File: src/rtl/aisys_bus_pkg.sv
// Shared read-bus widths, arbiter FSM state encoding and a small index helper.
// Imported by the read-bus arbiter and its round-robin grant sub-module.
package aisys_bus_pkg;

    localparam int ADDR_W = 28;
    localparam int ID_W   = 4;
    localparam int LEN_W  = 4;
    localparam int DATA_W = 32;

    typedef enum logic [1:0] {
        ST_IDLE = 2'd0,
        ST_ADDR = 2'd1,
        ST_DATA = 2'd2
    } arbState_e;

    // Increment an index modulo n (wraps n-1 back to 0).
    function automatic int wrapInc(input int idx, input int n);
        return ((idx + 1) >= n) ? 0 : (idx + 1);
    endfunction

endpackage

File: src/rtl/rr_arbiter.sv
// Combinational round-robin grant: searches the request vector starting at ptr
// and returns a one-hot grant, the winner's index and a valid flag.
module rr_arbiter #(
    parameter int N_REQ = 4,
    parameter int PTR_W = 2
) (
    input  logic [N_REQ-1:0] req,
    input  logic [PTR_W-1:0] ptr,
    output logic [N_REQ-1:0] gnt,
    output logic [PTR_W-1:0] gntIdx,
    output logic             valid
);

    int   idx_s;
    logic found_s;

    // First requester at or after ptr (wrapping) wins.
    always_comb begin
        gnt     = '0;
        gntIdx  = '0;
        valid   = 1'b0;
        idx_s   = 0;
        found_s = 1'b0;
        for (int i = 0; i < N_REQ; i++) begin
            idx_s        = int'(ptr) + i;
            idx_s        = (idx_s >= N_REQ) ? (idx_s - N_REQ) : idx_s;
            found_s      = !valid && req[idx_s];
            gnt[idx_s]   = gnt[idx_s] | found_s;
            gntIdx       = found_s ? PTR_W'(idx_s) : gntIdx;
            valid        = valid | found_s;
        end
    end

endmodule

File: src/rtl/rd_bus_arbiter.sv
// Read-bus arbiter: round-robin grants N_REQ requesters onto one read bus,
// one outstanding burst at a time, with an inter-beat watchdog and stray-beat flag.
module rd_bus_arbiter
    import aisys_bus_pkg::*;
#(
    parameter int N_REQ   = 4,
    parameter int TIMEOUT = 1024
) (
    input  logic                          clk,
    input  logic                          rst_n,
    input  logic [N_REQ-1:0]              ReqArb_arvalid,
    input  logic [N_REQ-1:0][ADDR_W-1:0]  ReqArb_araddr,
    input  logic [N_REQ-1:0][LEN_W-1:0]   ReqArb_arlen,
    input  logic [N_REQ-1:0][ID_W-1:0]    ReqArb_aruserid,
    input  logic [N_REQ-1:0]              ReqArb_aruserap,
    output logic [N_REQ-1:0]              ArbReq_arready,
    output logic [N_REQ-1:0]              ArbReq_rvalid,
    output logic [DATA_W-1:0]             ArbReq_rdata,
    output logic [ID_W-1:0]               ArbReq_rid,
    output logic                          ArbReq_rlast,
    output logic                          ArbBus_arvalid,
    output logic [ADDR_W-1:0]             ArbBus_araddr,
    output logic [LEN_W-1:0]              ArbBus_arlen,
    output logic [ID_W-1:0]               ArbBus_aruserid,
    output logic                          ArbBus_aruserap,
    input  logic                          BusArb_arready,
    input  logic                          BusArb_rvalid,
    input  logic                          BusArb_rlast,
    input  logic [ID_W-1:0]               BusArb_rid,
    input  logic [DATA_W-1:0]             BusArb_rdata,
    output logic                          ArbErr_timeout,
    output logic                          ArbErr_stray
);

    localparam int PTR_W = (N_REQ > 1) ? $clog2(N_REQ) : 1;

    arbState_e          state_r, stateNext_s;
    logic [PTR_W-1:0]   ptr_r, ptrNext_s, gIdx_r, winIdx_s;
    logic [N_REQ-1:0]   winGnt_s, gntVec_r;
    logic               winValid_s, loadCap_s;
    logic [ADDR_W-1:0]  addr_r;
    logic [LEN_W-1:0]   len_r;
    logic [ID_W-1:0]    id_r;
    logic               ap_r;
    logic [15:0]        wdog_r;
    logic               stray_r;
    logic               matched_s, timeout_s;

    rr_arbiter #(
        .N_REQ (N_REQ),
        .PTR_W (PTR_W)
    ) u_rr (
        .req    (ReqArb_arvalid),
        .ptr    (ptr_r),
        .gnt    (winGnt_s),
        .gntIdx (winIdx_s),
        .valid  (winValid_s)
    );

    assign matched_s = (state_r == ST_DATA) && BusArb_rvalid && (BusArb_rid == id_r);
    // Watchdog holds the idle count of completed DATA cycles; this cycle would reach TIMEOUT.
    assign timeout_s = (state_r == ST_DATA) && !matched_s && (wdog_r == 16'(TIMEOUT - 1));

    // Next-state, pointer advance and payload-capture decode.
    always_comb begin
        stateNext_s = state_r;
        ptrNext_s   = ptr_r;
        loadCap_s   = 1'b0;
        case (state_r)
            ST_IDLE: begin
                if (winValid_s) begin
                    stateNext_s = ST_ADDR;
                    loadCap_s   = 1'b1;
                end else begin
                    stateNext_s = ST_IDLE;
                end
            end
            ST_ADDR: begin
                if (BusArb_arready) begin
                    stateNext_s = ST_DATA;
                end else begin
                    stateNext_s = ST_ADDR;
                end
            end
            ST_DATA: begin
                if ((matched_s && BusArb_rlast) || timeout_s) begin
                    stateNext_s = ST_IDLE;
                    ptrNext_s   = PTR_W'(wrapInc(int'(gIdx_r), N_REQ));
                end else begin
                    stateNext_s = ST_DATA;
                end
            end
            default: begin
                stateNext_s = ST_IDLE;
            end
        endcase
    end

    // State, pointer, captured payload, watchdog and stray flag registers.
    always_ff @(posedge clk or negedge rst_n) begin
        if (!rst_n) begin
            state_r  <= ST_IDLE;
            ptr_r    <= '0;
            gIdx_r   <= '0;
            gntVec_r <= '0;
            addr_r   <= '0;
            len_r    <= '0;
            id_r     <= '0;
            ap_r     <= 1'b0;
            wdog_r   <= 16'd0;
            stray_r  <= 1'b0;
        end else begin
            state_r <= stateNext_s;
            ptr_r   <= ptrNext_s;
            if (loadCap_s) begin
                gIdx_r   <= winIdx_s;
                gntVec_r <= winGnt_s;
                addr_r   <= ReqArb_araddr[winIdx_s];
                len_r    <= ReqArb_arlen[winIdx_s];
                id_r     <= ReqArb_aruserid[winIdx_s];
                ap_r     <= ReqArb_aruserap[winIdx_s];
            end
            // Zero outside DATA so entry always starts from a cleared count.
            if ((state_r == ST_DATA) && !matched_s) begin
                wdog_r <= wdog_r + 16'd1;
            end else begin
                wdog_r <= 16'd0;
            end
            stray_r <= BusArb_rvalid && !matched_s;
        end
    end

    assign ArbBus_arvalid  = (state_r == ST_ADDR);
    assign ArbBus_araddr   = addr_r;
    assign ArbBus_arlen    = len_r;
    assign ArbBus_aruserid = id_r;
    assign ArbBus_aruserap = ap_r;

    assign ArbReq_arready  = ((state_r == ST_ADDR) && BusArb_arready) ? gntVec_r : '0;
    assign ArbReq_rvalid   = matched_s ? gntVec_r : '0;
    assign ArbReq_rdata    = BusArb_rdata;
    assign ArbReq_rid      = BusArb_rid;
    assign ArbReq_rlast    = BusArb_rlast;

    assign ArbErr_timeout  = timeout_s;
    assign ArbErr_stray    = stray_r;

endmodule

File: config.mk
export PLATFORM = asap7
export DESIGN_NAME = rd_bus_arbiter
export DESIGN_NICKNAME = d
export VERILOG_FILES = /design/src/rtl/aisys_bus_pkg.sv /design/src/rtl/rr_arbiter.sv /design/src/rtl/rd_bus_arbiter.sv
export SDC_FILE = /design/constraint.sdc
export NUM_CORES = 1
export LEC_CHECK = 0
export BUFFER_PORTS_ARGS = -buffer_cell BUFx4_ASAP7_75t_R
export CAP_MARGIN = 15
export CORE_MARGIN = 1.5
export CORE_UTILIZATION = 51
export CORNER = BC
export DETAILED_ROUTE_END_ITERATION = 10
export GPL_ROUTABILITY_DRIVEN = 0
export PLACE_DENSITY = 0.89
export SYNTH_ARGS = -nofsm -noshare
export SYNTH_HDL_FRONTEND = slang
export SYNTH_SLANG_ARGS = --single-unit
File: constraint.sdc
# times in ps, capacitances in fF
create_clock -name clk -period 690 [get_ports clk]
set_clock_uncertainty 10 [all_clocks]
set_input_delay 69 -clock clk [delete_from_list [all_inputs] [get_ports clk]]
set_output_delay 69 -clock clk [all_outputs]
set_load 0.5 [all_outputs]
=== After elaboration in Yosys (flattened, before gate mapping) ===
Index checks and enable logic that the tools add are counted.

* Register bits after elaboration: 64
* Output and inout bits: 85
* Logic and storage cells: 127

* Add/sub/neg operators: 9
* Order comparisons: 14
* Equal/unequal tests: 4
* Muxes and demuxes: 61
* Bitwise operators: 8
* Reduce and logical (&&, ||, !) cells: 21

{| class="wikitable"
|+ Operator list
! kind !! count
|-
| greater-or-equal comparator 32 x 1 -> 1 bit, second input constant || 4
|-
| < comparator 32 x 4 -> 1 bit, second input constant || 4
|-
| 2-to-1 mux 32 bit || 4
|-
| greater-or-equal comparator 32 x 4 -> 1 bit, second input constant || 3
|-
| subtractor 32 x 4 -> 32 bit, second input constant || 3
|-
| binary-select mux 28 bit (select 2 bit) || 1
|-
| 2-to-1 mux 28 bit || 1
|-
| 2-to-1 mux 1 bit || 24
|-
| binary-select mux 1 bit (select 2 bit) || 9
|-
| adder 16 x 1 -> 16 bit, second input constant || 1
|-
| binary-select mux 4 bit (select 2 bit) || 2
|-
| equality test 16 x 10 -> 1 bit, second input constant || 1
|-
| 2-to-1 mux 16 bit || 1
|-
| 2-to-1 mux 4 bit || 4
|-
| logical AND 1 bit || 14
|-
| 2-to-1 mux 2 bit || 7
|-
| bitwise mux 4 bit || 3
|-
| demux 1 bit (select 2 bit) || 4
|-
| bitwise OR 1 bit || 7
|-
| adder 2 x 1 -> 3 bit, second input constant || 2
|-
| adder 2 x 2 -> 3 bit, second input constant || 2
|-
| case mux 2 bit (3 select lines) || 1
|-
| bitwise AND 4 bit || 1
|-
| equality test 4 bit || 1
|-
| 10 further kinds || 13
|}

=== Longest topological paths before layout ===
Gate-level depths: netlist (run 1).

* Depth after elaboration: 22
* Gate-level depth with buffers: 9

=== Cells and area by module ===
Synthesis (run 1) repeated with hierarchy kept, for this count alone.

* Cell total of the unflattened synthesis: 550
* Area, all modules: 67.185 µm²

{| class="wikitable"
|+ Modules (own cells, without submodules)
! module !! instances !! cells each !! area an instance (µm²) !! sequential area each (µm²)
|-
| rd_bus_arbiter || 1 || 516 || 63.583 || 24.261
|-
| rr_arbiter || 1 || 34 || 3.601 || 0.000
|}

=== Worst setup path before layout (run 1) ===
Ideal clock, no wire load.

* Path type: input to register
* From: in ReqArb_arvalid[1]
* To: reg addr_r[13], in the netlist ArbBus_araddr[13]
* Setup time: 14.9 ps
* Arrival time: 225.6 ps
* Setup slack: 439.6 ps
* Cell stages on the path: 8
* Cell sequence: BUFx3 AO21x1 NAND2x1 OA211x2 OR2x2 BUFx2 BUFx2 OA222x2

* Cells in the longest elaborated chain, start to end: 14

{| class="wikitable"
|+ RTL lines
! what !! RTL line !! RTL
|-
| start, declared || rd_bus_arbiter.sv:11 || <nowiki>input logic [N_REQ-1:0] ReqArb_arvalid,</nowiki>
|-
| binary-select mux 1 bit (select 2 bit) || rr_arbiter.sv:27 || <nowiki>found_s = !valid && req[idx_s];</nowiki>
|-
| 2-to-1 mux 1 bit (not written as such) (2 in a row) || rr_arbiter.sv:27 ||
|-
| zero test 1 bit || rr_arbiter.sv:27 ||
|-
| logical AND 1 bit || rr_arbiter.sv:27 ||
|-
| bitwise OR 1 bit || rr_arbiter.sv:30 || <nowiki>valid = valid | found_s;</nowiki>
|-
| zero test 1 bit || rr_arbiter.sv:27 ||
|-
| logical AND 1 bit || rr_arbiter.sv:27 ||
|-
| bitwise OR 1 bit || rr_arbiter.sv:30 ||
|-
| zero test 1 bit || rr_arbiter.sv:27 ||
|-
| logical AND 1 bit || rr_arbiter.sv:27 ||
|-
| 2-to-1 mux 2 bit / bitwise OR 1 bit (equally long branches) || rr_arbiter.sv:29, rr_arbiter.sv:30 ||
|-
| binary-select mux 28 bit (select 2 bit) / 2-to-1 mux 1 bit (equally long branches) || rd_bus_arbiter.sv:118, rd_bus_arbiter.sv:71 ||
|-
| 2-to-1 mux 28 bit (not written as such) / 2-to-1 mux 1 bit (equally long branches) || rd_bus_arbiter.sv:118, rd_bus_arbiter.sv:69 ||
|-
| end signal, assigned || rd_bus_arbiter.sv:118 || <nowiki>addr_r <= ReqArb_araddr[winIdx_s];</nowiki>
|-
| end, declared || rd_bus_arbiter.sv:41 || <nowiki>logic [ADDR_W-1:0] addr_r;</nowiki>
|}

Parallel ways exist; a longest one is shown, timed or not. The select of a mux whose other input is x is not followed.
A chain may end at the register's enable or synchronous reset.

=== Worst setup path in the final report (run 1) ===
* From: reg ptr_r[1]
* To: reg addr_r[25], in the netlist ArbBus_araddr[25]

* Cells in the longest elaborated chain, start to end: 16

{| class="wikitable"
|+ RTL lines
! what !! RTL line !! RTL
|-
| start, declared || rd_bus_arbiter.sv:38 || <nowiki>logic [PTR_W-1:0] ptr_r, ptrNext_s, gIdx_r, winIdx_s;</nowiki>
|-
| start signal, assigned || rd_bus_arbiter.sv:114 || <nowiki>ptr_r <= ptrNext_s;</nowiki>
|-
| adder 2 x 1 -> 3 bit (tied with other cells) || rr_arbiter.sv:25 || <nowiki>idx_s = int'(ptr) + i;</nowiki>
|-
| subtractor 32 x 4 -> 32 bit (tied with other cells) || rr_arbiter.sv:26 || <nowiki>idx_s = (idx_s >= N_REQ) ? (idx_s - N_REQ) : idx_s;</nowiki>
|-
| 2-to-1 mux 32 bit / binary-select mux 1 bit (select 2 bit) (equally long branches) || rr_arbiter.sv:26, rr_arbiter.sv:27 ||
|-
| binary-select mux 1 bit (select 2 bit) / 2-to-1 mux 1 bit (equally long branches) || rr_arbiter.sv:27 ||
|-
| 2-to-1 mux 1 bit (not written as such) || rr_arbiter.sv:27 ||
|-
| 2-to-1 mux 1 bit (not written as such) / zero test 1 bit (equally long branches) || rr_arbiter.sv:27 ||
|-
| logical AND 1 bit || rr_arbiter.sv:27 ||
|-
| bitwise OR 1 bit || rr_arbiter.sv:30 ||
|-
| zero test 1 bit || rr_arbiter.sv:27 ||
|-
| logical AND 1 bit || rr_arbiter.sv:27 ||
|-
| bitwise OR 1 bit || rr_arbiter.sv:30 ||
|-
| zero test 1 bit || rr_arbiter.sv:27 ||
|-
| logical AND 1 bit || rr_arbiter.sv:27 ||
|-
| 2-to-1 mux 2 bit / bitwise OR 1 bit (equally long branches) || rr_arbiter.sv:29, rr_arbiter.sv:30 ||
|-
| binary-select mux 28 bit (select 2 bit) / 2-to-1 mux 1 bit (equally long branches) || rd_bus_arbiter.sv:118, rd_bus_arbiter.sv:71 ||
|-
| 2-to-1 mux 28 bit (not written as such) / 2-to-1 mux 1 bit (equally long branches) || rd_bus_arbiter.sv:118, rd_bus_arbiter.sv:69 ||
|}

Parallel ways exist; a longest one is shown, timed or not. The select of a mux whose other input is x is not followed.

==> results of run 1 <==
cell usage after synthesis:
master and count:
XOR2x2 8, BUFx4f 3, BUFx2 66, AO21x1 79, TIEHIx1 1, NOR2x1 10, AND2x2 76, OA211x2 1
AOI21x1 7, OR2x2 8, OR3x1 9, AND4x1 2, AO221x1 6, AND5x1 1, OAI21x1 7, AO32x1 2
BUFx3 3, OA22x2 1, XNOR2x2 4, OA21x2 4, AND3x1 20, DFFASRHQNx1 64, INVx1 49, AOI221x1 2
OAI22x1 1, OA222x2 31, AND2x4 1, NAND2x1 27, OR5x1 2, OR4x1 3
where the power goes:
part	internal, mW	switching [mW]	leakage [nW]
Sequential	0.206	0.0315	7.34
Clock	0.0542	0.0495	1.29
Combinational	0.292	0.208	39.7
cell type report:
| type | count | area [um2] |
|---|---|---|
| clock buffer | 14 | 1.55 |
| timing repair buffer | 214 | 21.8 |
| multi-input combinational | 312 | 32.4 |
| inverter | 49 | 2.14 |
| tie | 64 | 2.80 |
| fill | 619 | 36.3 |
| sequential | 64 | 24.3 |
| tap | 82 | 2.39 |
| clock inverter | 2 | 0.146 |
worst register-to-register path: stages, from the launching register on:
cell and delay [ps]:
DFFASRHQNx1 65, INVx1 27, AOI221x1 21, OAI22x1 73, BUFx3 68, AO21x1 43
OA222x2 25
worst max-delay path by stage:
stage / endpoint / slack (ps) / depth (start not counted)
2_1_floorplan: ArbBus_araddr[13] / 440 / 8
6_report: ArbBus_araddr[25] / 344 / 6
3_3_place_gp: ArbBus_araddr[0] / 338 / 5
3_5_place_dp: ArbBus_araddr[26] / 336 / 5
4_1_cts: ArbBus_araddr[25] / 358 / 6
5_1_grt: ArbBus_araddr[21] / 332 / 6
layer usage:
layer	up-vias	part of all wire (%)
M4	172	20
M6	0	0.056
M7	-	0
M1	2048	-
M3	506	43
M2	2780	29
M5	12	8.6
state kept, by name (all words and copies together), names as in the netlist:
register         flops
wdog_r              16
gIdx_r               2
ArbErr_stray         1
ptr_r                2
ArbBus_araddr       28
ArbBus_aruserid      4
ArbBus_arlen         4
state_r              2
gntVec_r             4
ArbBus_aruserap      1
per-stage QoR:
| stage | cell area, um2 | setup WS [ps] |
|---|---|---|
| after detailed placement | 85.8 | 336 |
| after global placement | 85.8 | 338 |
| after global routing | 87.5 | 332 |
| after CTS | 87.5 | 358 |
| final | 87.5 | 344 |
| after floorplan | 67.0 | 440 |
kinds of logic after synthesis:
family / Yosys count / share of synthesized area (%)
flip-flops: 64 / 37.8
AND/OR/NAND/NOR: 159 / 22.0
other: 1 / 0.0681
buffers and inverters: 121 / 11.8
XOR/XNOR: 12 / 3.00
AO/OA/AOI/OAI: 141 / 25.4
==> flow_metrics.py, run 1 <==
metrics = {
    "floorplanning": {
        "ios": 278,
        "die_h_um": 14.2,
        "core_area_um2": 124,
        "die_area_um2": 202,
        "rows": 41,
        "initial_core_util_pct": 51.9,
        "die_w_um": 14.2,
    },
    "hold_path": {
        "hold_class": "input port to asynchronous set/reset pin",
    },
    "drt": {
        "vias_per_cell": 6.89,
        "vias": 5518,
        "antenna_left": 0,
        "route.m4.wl_um": 352,
        "m3_length_um": 762,
        "wirelength_mm": 1.79,
        "drc": 0,
        "routedWlPerCell_um": 2.24,
        "drtIter0Drc": 108,
        "dr.pass1.iters": 4,
        "m2_length_um": 520,
    },
    "clock_network": {
        "numCtsBuffers": 9,
        "cts-resized-gates": 0,
        "clockBufferDepth": 2,
        "clk_latency_ps": 46,
        "root_buffer": "BUFx4",
        "cts_setup_buffers": 0,
        "cts_hold_buf": 0,
        "cts_sinks": 64,
        "cts_tree": "done",
        "path_clk_slew_ps": 16,
        "cts_max_level": 3,
    },
    "critical_path": {
        "path_buf_inv": 2,
        "cp-end-kind": "register",
        "r2r_slack_ps": 344,
        "reg2reg_from": "ptr_r[1]",
        "cp_top_family": "compound AO/OA/AOI/OAI gates",
        "start_kind": "register",
        "critPathSlowestCell": "OAI22x1",
        "timing.rr.end": "ArbBus_araddr[25]",
        "path_cells": "INVx1 > AOI221x1 > OAI22x1 > BUFx3 > AO21x1 > OA222x2",
        "crit_start": "ptr_r[1]",
        "cp_max_fo": 47,
        "required_ps": 711,
        "max_stage_delay_ps": 72,
        "rr_worst_depth": 6,
        "crit_arrival_ps": 367,
        "critical_path_class": "register to register",
    },
    "cells_and_area": {
        "finalNonFillerCells": 801,
        "diodes": 0,
        "final_cell_mix": "BUFx4, AO21x1, AND2x2",
        "utilization_pct": 70.7,
        "layout.cells.most_common": "BUFx4",
        "area_growth_syn_to_layout_pct": 36.2,
        "layout.nets": 907,
        "drive_gt1_share_pct": 50.6,
    },
    "run": {
        "drv_cap": 0,
    },
    "place": {
        "dp.cells": 785,
        "post-dp-hpwl_mm": 1.46,
        "io_buffers": 213,
    },
    "global_routing": {
        "use_m3_pct": 19.4,
        "track_usage_pct": 10.8,
        "grt_util_m2_pct": 19.9,
        "grt_max_degree": 76,
        "grt_use_m4_pct": 8.54,
        "grt.overflow.total": 0,
        "grt_pass1_wl_mm": 2.73,
        "grt_pass1_vias": 5417,
        "globalRoute.busiestLayer": "M2",
    },
    "run_status": {
        "outcome": "completed",
    },
    "power_and_ir_drop": {
        "vdd_drop_max_v": 0.00590,
        "power_mw": 0.841,
        "cellLeakagePower_nw": 48.3,
        "p_per_area_mw_per_mm2": 9620,
    },
    "logic_synthesis": {
        "ys.warnings.count": 1,
        "synth_seq_area_share_pct": 37.8,
        "netlist.area_leader.share_pct": 37.8,
        "synth_area_leaders": "DFFASRHQNx1, AO21x1, AND2x2",
        "synthesis.area_um2": 64.2,
        "ys_ff_latch": 64,
        "yosys.area.top_type": "DFFASRHQNx1",
        "yosysUniqueCellTypes": 30,
        "synth.avg_cell_area_um2": 0.129,
        "synth_cells": 498,
    },
    "timing": {
        "slew_viol_final": 0,
        "finalHoldViolations": 0,
        "min_period_ps": 346,
        "grt_setup_unrepaired": "false",
        "slew-limit-headroom_pct": 27.6,
        "timing.hold.ws_ps": 21.6,
        "fin_setup_tns_ps": 0,
        "timing.fmax_mhz": 2890,
        "tightest_slew_ps": 232,
        "final-setup-viol-count": 0,
        "period_share_pct": 50.2,
    },
}
No activity file was read; power rests on OpenSTA's default activity.
==> inputs of run 2 (changes only) <==
- CORE_UTILIZATION: 51 -> 43
- PLACE_DENSITY: 0.89 -> 0.8
- clock period: 690 -> 300 ps (I/O delays scaled with it)
==> run 2 against run 1 <==
Effect of this change:
- die area rose by 15%
- sequential share of layout area fell by 0.35 points
- design area rose by 1.3%
- clock power rose by 120%
- sequential power rose by 130%
- register-to-register slack got worse by 310 ps
- global-route usage fell by 1.4 points
- hold slack got worse by 18 ps
- wire length rose by 0.45%
- first-iteration DRC count rose by 15%
- clock-buffer cell count fell by 4
- worst setup slack got worse by 330 ps
- critical path type is now register to output pin
==> flow_metrics.py, run 2 (synthesis results as in run 1) <==
metrics = {
    "run_status": {
        "outcome": "completed",
    },
    "global_routing": {
        "grt_pass1_wl_mm": 2.76,
        "grt_pass1_vias": 5493,
        "grt_max_degree": 75,
        "track_usage_pct": 9.41,
        "grt.overflow.total": 0,
    },
    "critical_path": {
        "crit_arrival_ps": 247,
        "critical_path_class": "register to output pin",
        "timing.rr.end": "ArbBus_araddr[26]",
        "start_kind": "register",
        "cp_max_fo": 16,
        "cp-end-kind": "output pin",
        "reg2reg_from": "ptr_r[0]",
        "rr_worst_depth": 5,
        "r2r_slack_ps": 34,
        "required_ps": 260,
    },
    "clock_network": {
        "cts_hold_buf": 4,
        "path_clk_slew_ps": 17,
        "cts_tree": "done",
        "clockBufferDepth": 2,
        "numCtsBuffers": 9,
        "root_buffer": "BUFx4",
        "cts_setup_buffers": 0,
        "cts_max_level": 3,
        "clk_latency_ps": 47,
        "cts-resized-gates": 0,
        "cts_sinks": 64,
    },
    "floorplanning": {
        "rows": 44,
        "initial_core_util_pct": 44.3,
        "ios": 278,
        "core_area_um2": 145,
        "die_w_um": 15.2,
        "die_h_um": 15.2,
        "die_area_um2": 232,
    },
    "timing": {
        "period_share_pct": 95.8,
        "timing.fmax_mhz": 3480,
        "tightest_slew_ps": 158,
        "min_period_ps": 287,
        "final-setup-viol-count": 0,
        "grt_setup_unrepaired": "false",
        "fin_setup_tns_ps": 0,
        "finalWorstSetupSlack_ps": 12.6,
        "slew-limit-headroom_pct": 50.6,
        "slew_viol_final": 0,
        "finalHoldViolations": 0,
    },
    "cells_and_area": {
        "layout.nets": 917,
        "area_growth_syn_to_layout_pct": 37.9,
        "final_cell_mix": "BUFx4, AO21x1, AND2x2",
        "diodes": 0,
        "utilization_pct": 61.1,
        "drive_gt1_share_pct": 51.3,
        "largest_reg_flops": 28,
        "layout.cells.most_common": "BUFx4",
    },
    "hold_path": {
        "holdPathEnd": "ArbErr_stray",
        "hold_class": "input port to register",
        "hold_depth": 3,
        "hp-start": "BusArb_rvalid",
    },
    "drt": {
        "drtIter0Drc": 124,
        "routedWlPerCell_um": 2.20,
        "vias": 5499,
        "antenna_left": 0,
        "drc": 0,
        "wirelength_mm": 1.80,
        "dr.pass1.iters": 4,
        "vias_per_cell": 6.73,
    },
    "power_and_ir_drop": {
        "vdd_drop_max_v": 0.00478,
        "pwr-share-comb_pct": 59.9,
        "p_per_area_mw_per_mm2": 21700,
        "p_sw_share_pct": 35.4,
        "power_switching_mw": 0.681,
        "p_int_mw": 1.24,
        "pwr-share-seq_pct": 28.3,
        "pwr-share-clk_pct": 11.8,
        "cellLeakagePower_nw": 49.1,
    },
    "place": {
        "post-dp-hpwl_mm": 1.48,
        "io_buffers": 213,
        "dp_slack_ps": 45.6,
    },
    "run": {
        "drv_cap": 0,
    },
}
## run 2: changes by cell type in the layout (fill, tap and decap cells not counted)
cell / delta
BUFx2: +2
INVx5: +2
BUFx6f: +4
BUFx3: +1
INVx3: +1
INVx4: +1
BUFx12: -1
## run 2: through the flow
stage	power, mW	std cells	hold WS [ps]	area [um2]
2_1_floorplan	1.38	561	3.10	67.0
3_3_place_gp	1.69	796	29.6	86.6
3_5_place_dp	1.71	796	30.3	86.6
4_1_cts	1.93	816	2.28	88.5
5_1_grt	2.00	817	0.740	88.6
6_report	1.92	817	3.59	88.6
## run 2: critical path, cell delays in order (launching register included)
cell	delay [ps]
DFFASRHQNx1	54
XNOR2x2	30
OR5x1	40
AND2x2	33
AND3x1	20
BUFx4	19
## run 2: layer usage
layer	vias up	global-route usage, %	wire [um]
M3	451	15.9	727
M7	-	0	0
M4	158	7.75	329
M5	12	5.65	156
M1	2068	-	-
M2	2810	17.7	583
M6	0	0.220	3
## run 2: final cells by class
class	instances	area, um2
clock buffer	10	1.09
clock inverter	6	0.510
fill	778	56.4
inverter	49	2.14
multi-input combinational	312	32.4
sequential	64	24.3
tap	88	2.57
tie	64	2.80
timing repair buffer	224	22.9
## run 2: power by group through the flow
stage | registers, mW | logic (mW) | clock network (mW)
final | 0.544 | 1.15 | 0.227
after global routing | 0.551 | 1.21 | 0.240
after CTS | 0.545 | 1.16 | 0.229
after detailed placement | 0.553 | 1.15 | 0
after global placement | 0.549 | 1.14 | 0
after floorplan | 0.536 | 0.846 | 0
## run 2: worst max-delay path by stage
stage | from | end | slack, ps | cells after the start
6_report | ArbBus_aruserid[3] | ArbErr_timeout | 13 | 5
3_5_place_dp | wdog_r[0] | wdog_r[15] | 46 | 6
4_1_cts | ArbBus_aruserid[3] | ArbErr_timeout | 14 | 5
5_1_grt | ArbBus_aruserid[3] | ArbErr_timeout | 5 | 5
3_3_place_gp | wdog_r[0] | wdog_r[15] | 49 | 6
2_1_floorplan | wdog_r[0] | wdog_r[15] | 53 | 6
==> inputs of run 3 (changes only) <==
- CORE_ASPECT_RATIO: not set -> 0.75
- SETUP_SLACK_MARGIN: not set -> 40.0
==> run 3 against run 2 <==
Effect of this change:
- total power up 3.9%
- design area grew 1.7%
- flip-flop and latch count unchanged
- critical path type is now register to register
==> flow_metrics.py, run 3 (synthesis results as in run 1) <==
metrics = {
    "run_status": {
        "outcome": "completed",
    },
    "timing": {
        "slew_viol_final": 0,
        "fin_setup_tns_ps": 0,
        "timing.fmax_mhz": 3730,
        "final-setup-viol-count": 0,
        "min_period_ps": 268,
        "slew-limit-headroom_pct": 41.9,
        "timing.hold.ws_ps": 2.91,
        "period_share_pct": 89.4,
        "finalWorstSetupSlack_ps": 31.8,
        "tightest_slew_ps": 186,
        "finalHoldViolations": 0,
        "grt_setup_unrepaired": "false",
    },
    "drt": {
        "antenna_left": 0,
        "wirelength_mm": 1.86,
        "vias_per_cell": 6.89,
        "routedWlPerCell_um": 2.27,
        "drtIter0Drc": 132,
        "vias": 5642,
        "dr.pass1.iters": 4,
        "drc": 0,
    },
    "critical_path": {
        "rr_worst_depth": 6,
        "start_kind": "register",
        "crit_start": "ptr_r[1]",
        "timing.rr.end": "ArbBus_arlen[0]",
        "cp-endpoint": "ArbBus_arlen[0]",
        "required_ps": 324,
        "critical_path_class": "register to register",
        "cp_max_fo": 74,
        "r2r_slack_ps": 32,
        "crit_arrival_ps": 292,
        "cp-end-kind": "register",
        "reg2reg_from": "ptr_r[1]",
    },
    "cells_and_area": {
        "multi_input_area_um2": 32.7,
        "largest_reg_flops": 28,
        "area_growth_syn_to_layout_pct": 40.2,
        "layout.nets": 931,
        "final_cell_mix": "BUFx4, AO21x1, AND2x2",
        "n_fill_cell": 766,
        "diodes": 0,
        "drive_gt1_share_pct": 52.5,
        "layout.cells.most_common": "BUFx4",
        "utilization_pct": 62.3,
        "regArea_um2": 24.3,
    },
    "clock_network": {
        "cts_max_level": 3,
        "numCtsBuffers": 9,
        "clockBufferDepth": 2,
        "path_clk_slew_ps": 17,
        "cts_sinks": 64,
        "clk_latency_ps": 47,
        "root_buffer": "BUFx4",
        "cts_tree": "done",
    },
    "power_and_ir_drop": {
        "vdd_drop_max_v": 0.00526,
        "cellLeakagePower_nw": 51.5,
        "p_per_area_mw_per_mm2": 22200,
    },
    "floorplanning": {
        "core_area_um2": 145,
        "die_area_um2": 232,
        "die_h_um": 13.6,
        "ios": 278,
        "rows": 38,
        "initial_core_util_pct": 44.4,
        "die_w_um": 17.1,
    },
    "global_routing": {
        "grt_max_degree": 76,
        "track_usage_pct": 9.58,
        "grt.overflow.total": 0,
        "grt_pass1_vias": 5407,
        "grt_pass1_wl_mm": 2.86,
    },
    "place": {
        "post-dp-hpwl_mm": 1.43,
        "io_buffers": 213,
        "dp_slack_ps": 42.9,
    },
    "hold_path": {
        "hold_class": "input port to asynchronous set/reset pin",
    },
    "run": {
        "drv_cap": 0,
    },
}
## run 3: cell count changes in the layout (fill, tap and decap cells not counted), sizes merged
cell  delta
BUF     +17
INV      -3
## run 3: layout make-up
| class | instances | share of cell area (%) |
|---|---|---|
| multi-input cells | 312 | 36.3 |
| clock buffers | 13 | 1.81 |
| repair buffers | 238 | 26.6 |
| inverters | 49 | 2.40 |
| flip-flops and latches | 64 | 26.9 |
| well taps | 76 | 2.46 |
| tie cells | 64 | 3.11 |
| clock inverters | 3 | 0.291 |
## run 3: where the power goes
part	total [mW]	switching, mW	internal (mW)	leakage, nW
sequential	0.536	0.0613	0.474	7.34
combinational	1.20	0.505	0.694	42.6
clock	0.264	0.123	0.141	1.53
## run 3: repair_timing
item,in CTS,in global routing
setup buffers,4,12
hold endpoints to repair,48,8
pin swaps,1,10
setup endpoints to repair,2,43
hold buffers,4,1
gates resized for setup,2,5
cloned,0,0
## run 3: worst max-delay path, cell delays in order, from the launching register on
cell and delay, ps:
DFFASRHQNx1 57, BUFx3 21, AOI221x1 14, OAI22x1 16
BUFx8 25, AO21x1 28, OA222x2 26
## run 3: layer usage
layer	global-route usage, %	routed length [um]	vias up
M4	6.00	279	177
M3	16.0	769	475
M6	0.387	5	0
M5	5.67	167	18
M2	19.9	636	2876
M7	0	0	-
M1	-	-	2096
## run 3: per-stage QoR
| stage | total power, mW | cells | instance area (um2) |
|---|---|---|---|
| final | 2.00 | 819 | 90.1 |
| after global routing | 2.07 | 819 | 90.1 |
| after CTS | 1.98 | 806 | 88.7 |
| after detailed placement | 1.70 | 782 | 86.0 |
| after global placement | 1.68 | 782 | 86.0 |
| after floorplan | 1.38 | 561 | 67.0 |
## run 3: worst min path at each step
stage               slack (ps)     startpoint  depth (start not counted)                to
floorplan                    3          rst_n                          0  ArbBus_araddr[0]
global placement            30      gIdx_r[1]                          1         gIdx_r[1]
detailed placement          31      gIdx_r[1]                          1         gIdx_r[1]
CTS                          2  BusArb_rvalid                          3      ArbErr_stray
global route               0.9  BusArb_rvalid                          3      ArbErr_stray
finish                       3          rst_n                          3         wdog_r[7]
